$ cat src/rtl/nasti_dma_sequencer.sv
// nasti_dma_sequencer
// Queues DMA descriptors in a small FIFO and feeds them one at a time to a
// data mover. Each job is checked for 8-byte alignment and a non-zero
// length, then started with a single-cycle pulse. The sequencer watches
// the mover's done line for acknowledge and completion, and reports each
// finished job on a valid/ready completion channel.
module nasti_dma_sequencer #(
    parameter int ADDR_WIDTH = 64,
    parameter int DEPTH      = 4
) (
    input  logic                      aclk,
    input  logic                      areset,

    input  logic                      desc_valid,
    output logic                      desc_ready,
    input  logic [ADDR_WIDTH-1:0]     desc_src,
    input  logic [ADDR_WIDTH-1:0]     desc_dest,
    input  logic [ADDR_WIDTH-1:0]     desc_len,
    input  logic [7:0]                desc_mask,
    input  logic [3:0]                desc_tag,

    output logic [ADDR_WIDTH-1:0]     mv_src_addr,
    output logic [ADDR_WIDTH-1:0]     mv_dest_addr,
    output logic [ADDR_WIDTH-1:0]     mv_length,
    output logic [7:0]                mv_mask,
    output logic                      mv_en,
    input  logic                      mv_done,

    output logic                      cpl_valid,
    input  logic                      cpl_ready,
    output logic [3:0]                cpl_tag,
    output logic                      cpl_err,

    output logic                      busy,
    output logic [$clog2(DEPTH):0]    count
);

    localparam int PW = $clog2(DEPTH);
    localparam int CW = PW + 1;
    localparam logic [CW-1:0] DEPTH_C = CW'(DEPTH);

    localparam logic [2:0] S_IDLE      = 3'd0;
    localparam logic [2:0] S_CHECK     = 3'd1;
    localparam logic [2:0] S_ISSUE     = 3'd2;
    localparam logic [2:0] S_WAIT_ACK  = 3'd3;
    localparam logic [2:0] S_WAIT_DONE = 3'd4;
    localparam logic [2:0] S_CPL       = 3'd5;

    // Number of WAIT_ACK cycles with done still high before giving up.
    localparam logic [2:0] ACK_LIMIT = 3'd7;

    // Descriptor storage (data only, no reset needed)
    logic [ADDR_WIDTH-1:0] fifo_src_q  [DEPTH];
    logic [ADDR_WIDTH-1:0] fifo_dest_q [DEPTH];
    logic [ADDR_WIDTH-1:0] fifo_len_q  [DEPTH];
    logic [7:0]            fifo_mask_q [DEPTH];
    logic [3:0]            fifo_tag_q  [DEPTH];

    logic [PW-1:0] wr_ptr_q, rd_ptr_q;
    logic [CW-1:0] count_q;

    logic [2:0] state_q, state_d;
    logic [2:0] timer_q, timer_d;

    logic [ADDR_WIDTH-1:0] job_src_q, job_src_d;
    logic [ADDR_WIDTH-1:0] job_dest_q, job_dest_d;
    logic [ADDR_WIDTH-1:0] job_len_q, job_len_d;
    logic [7:0]            job_mask_q, job_mask_d;
    logic [3:0]            job_tag_q, job_tag_d;

    logic [ADDR_WIDTH-1:0] mv_src_q, mv_src_d;
    logic [ADDR_WIDTH-1:0] mv_dest_q, mv_dest_d;
    logic [ADDR_WIDTH-1:0] mv_len_q, mv_len_d;
    logic [7:0]            mv_mask_q, mv_mask_d;

    logic [3:0] cpl_tag_q, cpl_tag_d;
    logic       cpl_err_q, cpl_err_d;

    logic push;
    logic pop;
    logic job_invalid;

    assign desc_ready = (count_q < DEPTH_C);
    assign push       = desc_valid & desc_ready;
    assign pop        = (state_q == S_IDLE) & (count_q != '0);

    assign job_invalid = (job_len_q == '0)
                       | (job_len_q[2:0]  != 3'b000)
                       | (job_src_q[2:0]  != 3'b000)
                       | (job_dest_q[2:0] != 3'b000);

    // Write accepted descriptors into the slot under the write pointer
    always_ff @(posedge aclk) begin
        if (push) begin
            fifo_src_q[wr_ptr_q]  <= desc_src;
            fifo_dest_q[wr_ptr_q] <= desc_dest;
            fifo_len_q[wr_ptr_q]  <= desc_len;
            fifo_mask_q[wr_ptr_q] <= desc_mask;
            fifo_tag_q[wr_ptr_q]  <= desc_tag;
        end
    end

    // FIFO pointers and occupancy; pointers wrap naturally at DEPTH
    always_ff @(posedge aclk or posedge areset) begin
        if (areset) begin
            wr_ptr_q <= '0;
            rd_ptr_q <= '0;
            count_q  <= '0;
        end else begin
            if (push) begin
                wr_ptr_q <= wr_ptr_q + 1'b1;
            end
            if (pop) begin
                rd_ptr_q <= rd_ptr_q + 1'b1;
            end
            case ({push, pop})
                2'b10:   count_q <= count_q + 1'b1;
                2'b01:   count_q <= count_q - 1'b1;
                default: count_q <= count_q;
            endcase
        end
    end

    // Job sequencing: next state plus the job, mover and completion registers
    always_comb begin
        state_d    = state_q;
        timer_d    = timer_q;
        job_src_d  = job_src_q;
        job_dest_d = job_dest_q;
        job_len_d  = job_len_q;
        job_mask_d = job_mask_q;
        job_tag_d  = job_tag_q;
        mv_src_d   = mv_src_q;
        mv_dest_d  = mv_dest_q;
        mv_len_d   = mv_len_q;
        mv_mask_d  = mv_mask_q;
        cpl_tag_d  = cpl_tag_q;
        cpl_err_d  = cpl_err_q;

        case (state_q)
            S_IDLE: begin
                if (count_q != '0) begin
                    state_d    = S_CHECK;
                    job_src_d  = fifo_src_q[rd_ptr_q];
                    job_dest_d = fifo_dest_q[rd_ptr_q];
                    job_len_d  = fifo_len_q[rd_ptr_q];
                    job_mask_d = fifo_mask_q[rd_ptr_q];
                    job_tag_d  = fifo_tag_q[rd_ptr_q];
                end
            end
            S_CHECK: begin
                if (job_invalid) begin
                    state_d   = S_CPL;
                    cpl_tag_d = job_tag_q;
                    cpl_err_d = 1'b1;
                end else if (mv_done) begin
                    state_d   = S_ISSUE;
                    mv_src_d  = job_src_q;
                    mv_dest_d = job_dest_q;
                    mv_len_d  = job_len_q;
                    mv_mask_d = job_mask_q;
                end
            end
            S_ISSUE: begin
                state_d = S_WAIT_ACK;
                timer_d = '0;
            end
            S_WAIT_ACK: begin
                if (!mv_done) begin
                    state_d = S_WAIT_DONE;
                end else if (timer_q == ACK_LIMIT) begin
                    state_d   = S_CPL;
                    cpl_tag_d = job_tag_q;
                    cpl_err_d = 1'b1;
                end else begin
                    timer_d = timer_q + 1'b1;
                end
            end
            S_WAIT_DONE: begin
                if (mv_done) begin
                    state_d   = S_CPL;
                    cpl_tag_d = job_tag_q;
                    cpl_err_d = 1'b0;
                end
            end
            S_CPL: begin
                if (cpl_ready) begin
                    state_d = S_IDLE;
                end
            end
            default: begin
                state_d = S_IDLE;
            end
        endcase
    end

    // Register the sequencer state; reset discards any job in flight
    always_ff @(posedge aclk or posedge areset) begin
        if (areset) begin
            state_q    <= S_IDLE;
            timer_q    <= '0;
            job_src_q  <= '0;
            job_dest_q <= '0;
            job_len_q  <= '0;
            job_mask_q <= '0;
            job_tag_q  <= '0;
            mv_src_q   <= '0;
            mv_dest_q  <= '0;
            mv_len_q   <= '0;
            mv_mask_q  <= '0;
            cpl_tag_q  <= '0;
            cpl_err_q  <= 1'b0;
        end else begin
            state_q    <= state_d;
            timer_q    <= timer_d;
            job_src_q  <= job_src_d;
            job_dest_q <= job_dest_d;
            job_len_q  <= job_len_d;
            job_mask_q <= job_mask_d;
            job_tag_q  <= job_tag_d;
            mv_src_q   <= mv_src_d;
            mv_dest_q  <= mv_dest_d;
            mv_len_q   <= mv_len_d;
            mv_mask_q  <= mv_mask_d;
            cpl_tag_q  <= cpl_tag_d;
            cpl_err_q  <= cpl_err_d;
        end
    end

    assign mv_src_addr  = mv_src_q;
    assign mv_dest_addr = mv_dest_q;
    assign mv_length    = mv_len_q;
    assign mv_mask      = mv_mask_q;
    assign mv_en        = (state_q == S_ISSUE);

    assign cpl_valid = (state_q == S_CPL);
    assign cpl_tag   = cpl_tag_q;
    assign cpl_err   = cpl_err_q;

    assign busy  = (state_q != S_IDLE) | (count_q != '0);
    assign count = count_q;

endmodule

$ cat config.mk
export PLATFORM = ihp-sg13g2
export DESIGN_NAME = nasti_dma_sequencer
export DESIGN_NICKNAME = d
export VERILOG_FILES = /design/src/rtl/nasti_dma_sequencer.sv
export SDC_FILE = /design/constraint.sdc
export NUM_CORES = 1
export LEC_CHECK = 0
export ABC_AREA = 1
export BUFFER_PORTS_ARGS = -buffer_cell sg13g2_buf_2
export CORE_ASPECT_RATIO = 1.1
export CORE_MARGIN = 20
export CORE_UTILIZATION = 50
export CTS_CLUSTER_DIAMETER = 50
export DETAILED_ROUTE_END_ITERATION = 8
export GPL_TIMING_DRIVEN = 0
export PLACE_DENSITY = 0.81
export RECOVER_POWER = 100
export SETUP_SLACK_MARGIN = 0.5
export SYNTH_ARGS = -nofsm -noshare
export SYNTH_HDL_FRONTEND = slang
export SYNTH_SLANG_ARGS = --single-unit
$ cat constraint.sdc
create_clock -name aclk -period 10.63 [get_ports aclk]
set_input_delay 3.189 -clock aclk [delete_from_list [all_inputs] [get_ports aclk]]
set_output_delay 3.189 -clock aclk [all_outputs]
set_load 0.05 [all_outputs]
After elaboration in Yosys (flattened, before gate mapping)
Memory sizes are Yosys's and may differ from the RTL's. A register that Yosys moved wholly into a read port is not among the register bits.
Cells that the tools add are included.
{"block": "op_classes", "reduce_logical": 15, "n_mux": 24, "order_cmp": 1, "addsub": 5, "eq_ne": 17, "bitwise_logic": 7}
{"operator": "zero test 64 bit", "count": 1}
{"operator": "two-way mux 3 bit", "count": 9}
{"operator": "case mux 3 bit (6 select lines)", "count": 1}
{"operator": "nonzero test 3 bit", "count": 6}
{"operator": "two-way mux 4 bit", "count": 4}
{"operator": "case mux 3 bit (2 select lines)", "count": 2}
{"operator": "case mux 4 bit (3 select lines)", "count": 1}
{"operator": "!= test 2 bit, second input constant", "count": 5}
{"operator": "AND reduction 5 bit", "count": 2}
{"operator": "== test 3 bit, second input constant", "count": 3}
{"operator": "adder 3 x 1 -> 3 bit, second input constant", "count": 2}
{"operator": "== test 3 x 2 -> 1 bit, second input constant", "count": 2}
{"operator": "two-way mux 1 bit", "count": 6}
{"operator": "!= test 3 bit, second input constant", "count": 2}
{"operator": "AND reduction 3 bit", "count": 2}
{"operator": "adder 2 x 1 -> 2 bit, second input constant", "count": 2}
{"operator": "!= test 2 x 1 -> 1 bit, second input constant", "count": 2}
{"operator": "bitwise OR 1 bit", "count": 4}
{"operator": "nonzero test 2 bit", "count": 2}
{"operator": "== test 3 x 1 -> 1 bit, second input constant", "count": 1}
{"operator": "zero test 3 bit", "count": 1}
{"operator": "less-than comparator 3 bit, second input constant", "count": 1}
{"operator": "case mux 1 bit (3 select lines)", "count": 1}
{"operator": "subtractor 3 x 1 -> 3 bit, second input constant", "count": 1}
{"operator": "5 further kinds", "count": 6}
{"block": "word_totals", "memories": 5, "inputBits": 209, "ramBits": 816, "register_bits": 218}
{"memory": "fifo_dest_q", "words": 4, "word_bits": 64, "rd": 1, "rd_ports_with_merged_regs": 1, "wr": 1, "line_no": "54", "rtl": "logic [ADDR_WIDTH-1:0] fifo_dest_q [DEPTH];"}
{"memory": "fifo_len_q", "words": 4, "word_bits": 64, "rd": 1, "rd_ports_with_merged_regs": 1, "wr": 1, "line_no": "55", "rtl": "logic [ADDR_WIDTH-1:0] fifo_len_q [DEPTH];"}
{"memory": "fifo_src_q", "words": 4, "word_bits": 64, "rd": 1, "rd_ports_with_merged_regs": 1, "wr": 1, "line_no": "53", "rtl": "logic [ADDR_WIDTH-1:0] fifo_src_q [DEPTH];"}
{"memory": "fifo_mask_q", "words": 4, "word_bits": 8, "rd": 1, "rd_ports_with_merged_regs": 1, "wr": 1, "line_no": "56", "rtl": "logic [7:0] fifo_mask_q [DEPTH];"}
{"memory": "fifo_tag_q", "words": 4, "word_bits": 4, "rd": 1, "rd_ports_with_merged_regs": 1, "wr": 1, "line_no": "57", "rtl": "logic [3:0] fifo_tag_q [DEPTH];"}

Longest topological paths before layout
Gate-level depths: netlist of the first run.
{"block": "depth", "depth_word": 6, "depth_mapped": 14, "mapped_depth_nobuf": 12}

Worst setup path after synthesis of the first run
OpenSTA, ideal clock, no wires.
{"block": "synth_timing", "path_type": "reg-to-output", "from": "reg count_q[0] (netlist: count[0])", "to": "out busy", "path_stages_with_launch": 6, "t_arrival_ns": 0.855, "slack_ns": 6.586, "cell_sequence": "dfrbpq_1 buf_1 nor2_1 nand2_1 inv_1 nand2_1"}
{"block": "synth_via", "elab_chain_len": 2}
{"item": "start, declared", "line_no": "60", "rtl": "logic [CW-1:0] count_q;"}
{"item": "start signal, assigned", "line_no": "117", "rtl": "2'b10: count_q <= count_q + 1'b1;"}
{"item": "start signal, assigned", "line_no": "118", "rtl": "2'b01: count_q <= count_q - 1'b1;"}
{"item": "start signal, assigned", "line_no": "119", "rtl": "default: count_q <= count_q;"}
{"item": "nonzero test 3 bit", "line_no": "240", "rtl": "assign busy = (state_q != S_IDLE) | (count_q != '0);"}
{"item": "bitwise OR 1 bit", "line_no": "240"}
{"item": "end, declared", "line_no": "34", "rtl": "output logic busy,"}
No other way between the ends.

Final worst setup path of the first run
{"block": "layout_timing", "from": "in mv_done", "to": "reg mv_len_q[4] (netlist: mv_length[4])"}
{"block": "layout_via", "elab_chain_len": 1}
{"item": "start, declared", "line_no": "27", "rtl": "input logic mv_done,"}
{"item": "AND reduction 3 bit (no source line)"}
{"item": "end signal, assigned", "line_no": "223", "rtl": "mv_len_q <= mv_len_d;"}
{"item": "end, declared", "line_no": "73", "rtl": "logic [ADDR_WIDTH-1:0] mv_len_q, mv_len_d;"}
No other way between the ends.
A chain may end at the register's enable or synchronous reset.

==> run summary, run 1 <==
Total CTS buffers -> 219
Worst-skew pair later-pin latency -> 430 ps
WL Metal4 -> 26200 µm
Post-layout minimum cycle time -> 5130 ps
Die Footprint -> 0.236 mm²
Most instantiated cells after synthesis -> o21ai_1, dfrbpq_1, nand2_1
Synthesized area per cell -> 17.2 µm²
Yosys top cell area share -> 60.9%
Fin crit share -> 48.3%
Yosys warns -> 1
FF-to-FF End -> mv_length[4]
Sequential area share after synthesis -> 60.9%
Actual slew at the worst max-slew pin -> 532 ps
Initial DRC count -> 3859
CTS tree -> built
R2R Path Start -> job_len_q[2]
Synth cell types -> 27
Clock share of power -> 23.8%
Kind of critical path -> input port to register
Critical Path RT -> 10930 ps
Nets -> 7889
Metal3 wire length -> 116000 µm
RSZ-0062 raised after global routing -> false
Total of max-cap violations -> 0
Combinational power share -> 27.2%
Hold path endpoint -> mv_length[1]
Internal power -> 14100 µW
Root buffer cell -> buf_16
Final setup viols -> 0
CP Launch Type -> input port
Sink Count -> 1238
Violated checks -> fanout limit
Port buffer count -> 420
Clock buffer depth -> 4
Chip height -> 508 µm
Initial core utilization -> 50.4%
Final instance area -> 0.121 mm²
DR vias -> 48000
Worst slew margin -> 78.8%
Row count -> 123
Status -> finished with violations
Ys flop type -> dfrbpq_1
Switching pwr -> 6100 µW
Final slew viol count -> 0
Core area -> 0.198 mm²
Pins over their fanout limit -> 1
Synth area leaders -> dfrbpq_1, o21ai_1, nand2_1
Drt drc -> 0
Metal2 wire length -> 129000 µm
Final hold violations -> 0
Post-route antenna net violation count -> 0
Most common cell in the synthesized netlist -> o21ai_1
GRT overflow -> 0
Fillers -> 9851
Gate count of the mapped netlist -> 5785
Worst EP arrival -> 5430 ps
Fmax -> 0.195 GHz
Vias per cell -> 6.20
Sw Ratio -> 30.2%
Final wirelength -> 273000 µm
GP Congestion -> 0.518
Share of layout cells above drive strength 1 -> 8.98%
First-pass GRT wire length -> 387000 µm
Cells on worst reg2reg path -> 11
Yosys reg bits -> 1238
Synth Cell Area -> 0.0995 mm²
Worst-path maximum fanout -> 8
Hold depth -> 1
Reg clk slew, reported paths -> 20 ps
GRT Resource Usage Total -> 14.5%
Pwr/cell area -> 166 mW/mm²
R2R Setup Slk -> 7420 ps
Largest net degree at the start of global routing -> 17
HPWL after detailed placement -> 212000 µm
Min-delay src -> mv_length[1]
Final hold slack -> 271 ps
First-pass iteration count of the detailed router -> 5
H-tree depth -> 5
Min-Delay Path Class -> register to register
CP Capture Type -> register
Vias in the first global route -> 46600
Post-CTS sizing -> 0
P_leak -> 5.58 µW
WL/cell -> 35.2 µm
Die width -> 465 µm
Post-synth top area cell -> dfrbpq_1
Seq pwr share -> 49.0%
Peak supply drop -> 3.07 mV
Total power -> 20200 µW
Post-CTS Setup Bufs -> 0
Ports -> 421
# Taps -> 0
Setup TNS Final -> 0 ps
Clk_skew -> 16.4 ps
Initial antenna violation count -> 2
Placed Area -> 0.112 mm²
Hold_buf cts -> 0
Area grow syn2layout -> 21.9%
area by class of cell:
type / instances / area [µm²] / area share (%)
Sequential cell: 1238 / 60600 / 50.0
Multi-Input combinational cell: 3523 / 30200 / 24.9
Clock buffer: 240 / 10800 / 8.88
Timing Repair Buffer: 859 / 6610 / 5.44
Tie cell: 816 / 5920 / 4.88
Buffer: 427 / 3670 / 3.02
Inverter: 596 / 3260 / 2.69
Clock inverter: 41 / 276 / 0.227
Antenna cell: 1 / 5.44 / 0.00448
cells by family after synthesis:
| kind of cell | after synthesis | synth area share [%] |
|---|---|---|
| multiplexers | 72 | 1.31 |
| AND/OR/NAND/NOR | 1476 | 10.9 |
| buffers and inverters | 1023 | 8.58 |
| other | 1 | 0.00729 |
| XOR/XNOR | 5 | 0.0729 |
| flip-flops | 1238 | 60.9 |
| AO/OA/AOI/OAI | 1970 | 18.2 |
critical path, cell delays in order:
cell	delay, ps
buf_1	80
inv_1	70
nor2_1	130
buf_1	400
buf_1	490
buf_1	370
buf_1	440
mux2_1	260
worst max-delay path by stage:
stage                     startpoint          endpoint  slack [ps]  depth (start not counted)
after global routing         mv_done  mv_dest_addr[41]        5410                          8
final                        mv_done      mv_length[4]        5500                          8
after floorplan               areset          count[0]        3660                          1
after CTS                     areset    job_dest_q[42]        5760                          8
after global placement        areset     mv_length[40]        1580                          2
after detailed placement      areset  mv_dest_addr[38]        5250                          8
placed cells by master (no fill, tap or decap), types with 235 or more instances in the layout:
cell	n
nor2_1	397
buf_1	892
inv_1	609
o21ai_1	1604
tiehi	816
buf_2	360
dfrbpq_1	1238
nand2_1	1039
a21oi_1	339
buf_16	235
state kept, by name, indices dropped and copies added (netlist names), 3 cells and up:
name / cells
mv_length: 64
mv_src_addr: 64
job_len_q: 64
job_src_q: 64
state_q: 3
cpl_tag: 4
mv_dest_addr: 64
timer_q: 3
job_dest_q: 64
mv_mask: 8
fifo_mask_q: 32
fifo_dest_q: 256
job_tag_q: 4
count: 3
job_mask_q: 8
fifo_tag_q: 16
fifo_len_q: 256
fifo_src_q: 256
through the flow:
stage,util [%],setup WS [ps],cells
2_1_floorplan,-,3660,6600
6_report,61.5,5500,7741
3_3_place_gp,55.3,1580,7020
3_5_place_dp,56.9,5250,7459
5_1_grt,61.5,5410,7740
4_1_cts,62.5,5760,7740
power groups by stage:
stage	clock (µW)	combinational (µW)	sequential (µW)
6_report	4810	5480	9880
3_5_place_dp	0	5570	9890
5_1_grt	4950	5980	9990
3_3_place_gp	0	5080	9880
2_1_floorplan	0	2930	10400
4_1_cts	4780	5650	9870
metal layers:
metal	global-route usage (%)	part of all wire [%]
Metal5	0.166	0.52
Metal3	22.2	42
Metal4	1.91	9.6
Metal2	35.1	47
Power figures use the tool's default switching activity.
==> run 2, diff against run 1 <==
--- a/config.mk
+++ b/config.mk
@@ -13,7 +13,7 @@
 export CTS_CLUSTER_DIAMETER = 50
 export DETAILED_ROUTE_END_ITERATION = 8
 export GPL_TIMING_DRIVEN = 0
-export PLACE_DENSITY = 0.81
+export PLACE_DENSITY = 0.78
 export RECOVER_POWER = 100
 export SETUP_SLACK_MARGIN = 0.5
 export SYNTH_ARGS = -nofsm -noshare
==> constraint.sdc (replaced) <==
create_clock -name aclk -period 4.9 [get_ports aclk]
set_input_delay 1.47 -clock aclk [delete_from_list [all_inputs] [get_ports aclk]]
set_output_delay 1.47 -clock aclk [all_outputs]
set_load 0.05 [all_outputs]
==> run 2 against run 1 <==
Against the previous run: the flow still finishes with violations (fanout limit); routed wire length is 0.72% lower; first-iteration DRC count is 7.0% higher; design area hardly changed; total power is 120% higher; largest cell class unchanged.
==> run summary, run 2 (synthesized netlist as in run 1, its figures left out) <==
Status -> finished with violations
Violated checks -> fanout limit
CTS tree -> built
First-pass iteration count of the detailed router -> 5
Reg clk slew, reported paths -> 20 ps
HPWL after detailed placement -> 211000 µm
Clk_skew -> 25.3 ps
Vias in the first global route -> 46500
Most common cell after layout, fill and taps aside -> o21ai_1
Clock buffer depth -> 4
WP buf/inv -> 6
Nets -> 7884
Fin crit share -> 69.7%
Final slew viol count -> 0
Pwr/cell area -> 360 mW/mm²
Min-Delay Path Class -> register to register
Post-route antenna net violation count -> 0
CP max stage cell -> dlygate4sd3_1
Fillers -> 9903
Total CTS buffers -> 219
Vias per cell -> 6.17
Fmax -> 0.293 GHz
GP Congestion -> 0.522
H-tree depth -> 5
Post-layout minimum cycle time -> 3410 ps
Crit-path cells -> buf_1 > inv_1 > nor2_1 > buf_1 > buf_1 > dlygate4sd3_1 > buf_1 > mux2_1
Kind of critical path -> input port to register
Post-CTS Setup Bufs -> 0
Fin cells -> 7739
CP Capture Type -> register
Actual slew at the worst max-slew pin -> 588 ps
Root buffer cell -> buf_16
# Taps -> 0
Row count -> 123
Worst-path maximum fanout -> 8
FF+latch area -> 0.0606 mm²
Crit-path most repeated cell -> buf_1
RSZ-0062 raised after global routing -> false
Worst-skew pair later-pin latency -> 440 ps
GRT Resource Usage Total -> 14.4%
Area of the multi-input gates -> 0.0302 mm²
Ports -> 421
Post-CTS sizing -> 0
DP Worst Slack -> 1440 ps
CP Launch Type -> input port
WL/cell -> 35.0 µm
Port buffer count -> 420
Total of max-cap violations -> 0
Initial core utilization -> 50.4%
Area grow syn2layout -> 21.9%
Largest net degree at the start of global routing -> 17
Share of layout cells above drive strength 1 -> 8.80%
Diode count -> 0
Largest stage delay, worst path -> 550 ps
Peak supply drop -> 30.7 mV
Die Footprint -> 0.236 mm²
Worst slew margin -> 76.5%
Core area -> 0.198 mm²
Chip height -> 508 µm
Final wirelength -> 271000 µm
Setup TNS Final -> 0 ps
Sink Count -> 1238
Placed Cells incl. Taps -> 7452
P_leak -> 5.57 µW
Drt drc -> 0
Worst EP arrival -> 3720 ps
First-pass GRT wire length -> 383000 µm
GRT overflow -> 0
Initial antenna violation count -> 0
Critical Path RT -> 5210 ps
Commonest cells after routing, fill and taps aside -> o21ai_1, dfrbpq_1, nand2_1
Hold_buf cts -> 0
Final WS setup -> 1490 ps
DR vias -> 47700
Final hold violations -> 0
Initial DRC count -> 4128
Die width -> 465 µm
Biggest regs -> fifo_dest_q x256, fifo_len_q x256, fifo_src_q x256
Final setup viols -> 0
Pins over their fanout limit -> 1
Top Family by Delay on Critical Path -> buffers and inverters
[run 2: cell count changes in the layout (fill, tap and decap cells not counted), moves of 2 or more]
cell and change:
buf_8 +3, nor2_2 -5, buf_2 -13, nor2_1 +5, buf_4 +3, inv_1 +2, buf_1 +5
[run 2: final timing paths]
path                                       from          endpoint  depth (start not counted)  slack [ps]
worst max-delay path                    mv_done  mv_dest_addr[39]                          8        1490
worst max register to register    job_len_q[38]  mv_dest_addr[39]                         14        1710
worst min register to register  mv_dest_addr[0]   mv_dest_addr[0]                          1         270
max in group asynchronous                areset    job_dest_q[39]                          8        1980
worst min-delay path            mv_dest_addr[0]   mv_dest_addr[0]                          1         270
min in group asynchronous                areset   mv_src_addr[24]                          4        1720
[run 2: layout make-up]
cell class | instances | share of cell area (%)
Clock buffer | 242 | 8.90
Buffer | 427 | 3.02
Sequential cell | 1238 | 50.0
Timing Repair Buffer | 854 | 5.41
Multi-Input combinational cell | 3523 | 24.9
Inverter | 596 | 2.69
Tie cell | 816 | 4.88
Clock inverter | 43 | 0.235
[run 2: per-layer routing]
| layer | share of wire (%) | wire (µm) | GRT usage [%] |
|---|---|---|---|
| Metal3 | 43 | 117000 | 22.4 |
| Metal4 | 9.2 | 25000 | 2.14 |
| Metal2 | 47 | 128000 | 34.2 |
| Metal5 | 0.22 | 594 | 0.0758 |
[run 2: where the power goes]
part           internal [µW]  switching [µW]
Combinational           3440            8410
Sequential             20000            1450
Clock                   7100            3350
Total                  30500           13200
[run 2: metrics by stage]
step	hold WS, ps	util [%]	cell area, µm²	power [µW]
3_5_place_dp	267	56.9	112000	33500
4_1_cts	275	62.5	123000	44000
2_1_floorplan	267	-	105000	28800
3_3_place_gp	264	55.3	109000	32400
6_report	270	61.4	121000	43700
5_1_grt	281	61.4	121000	45400
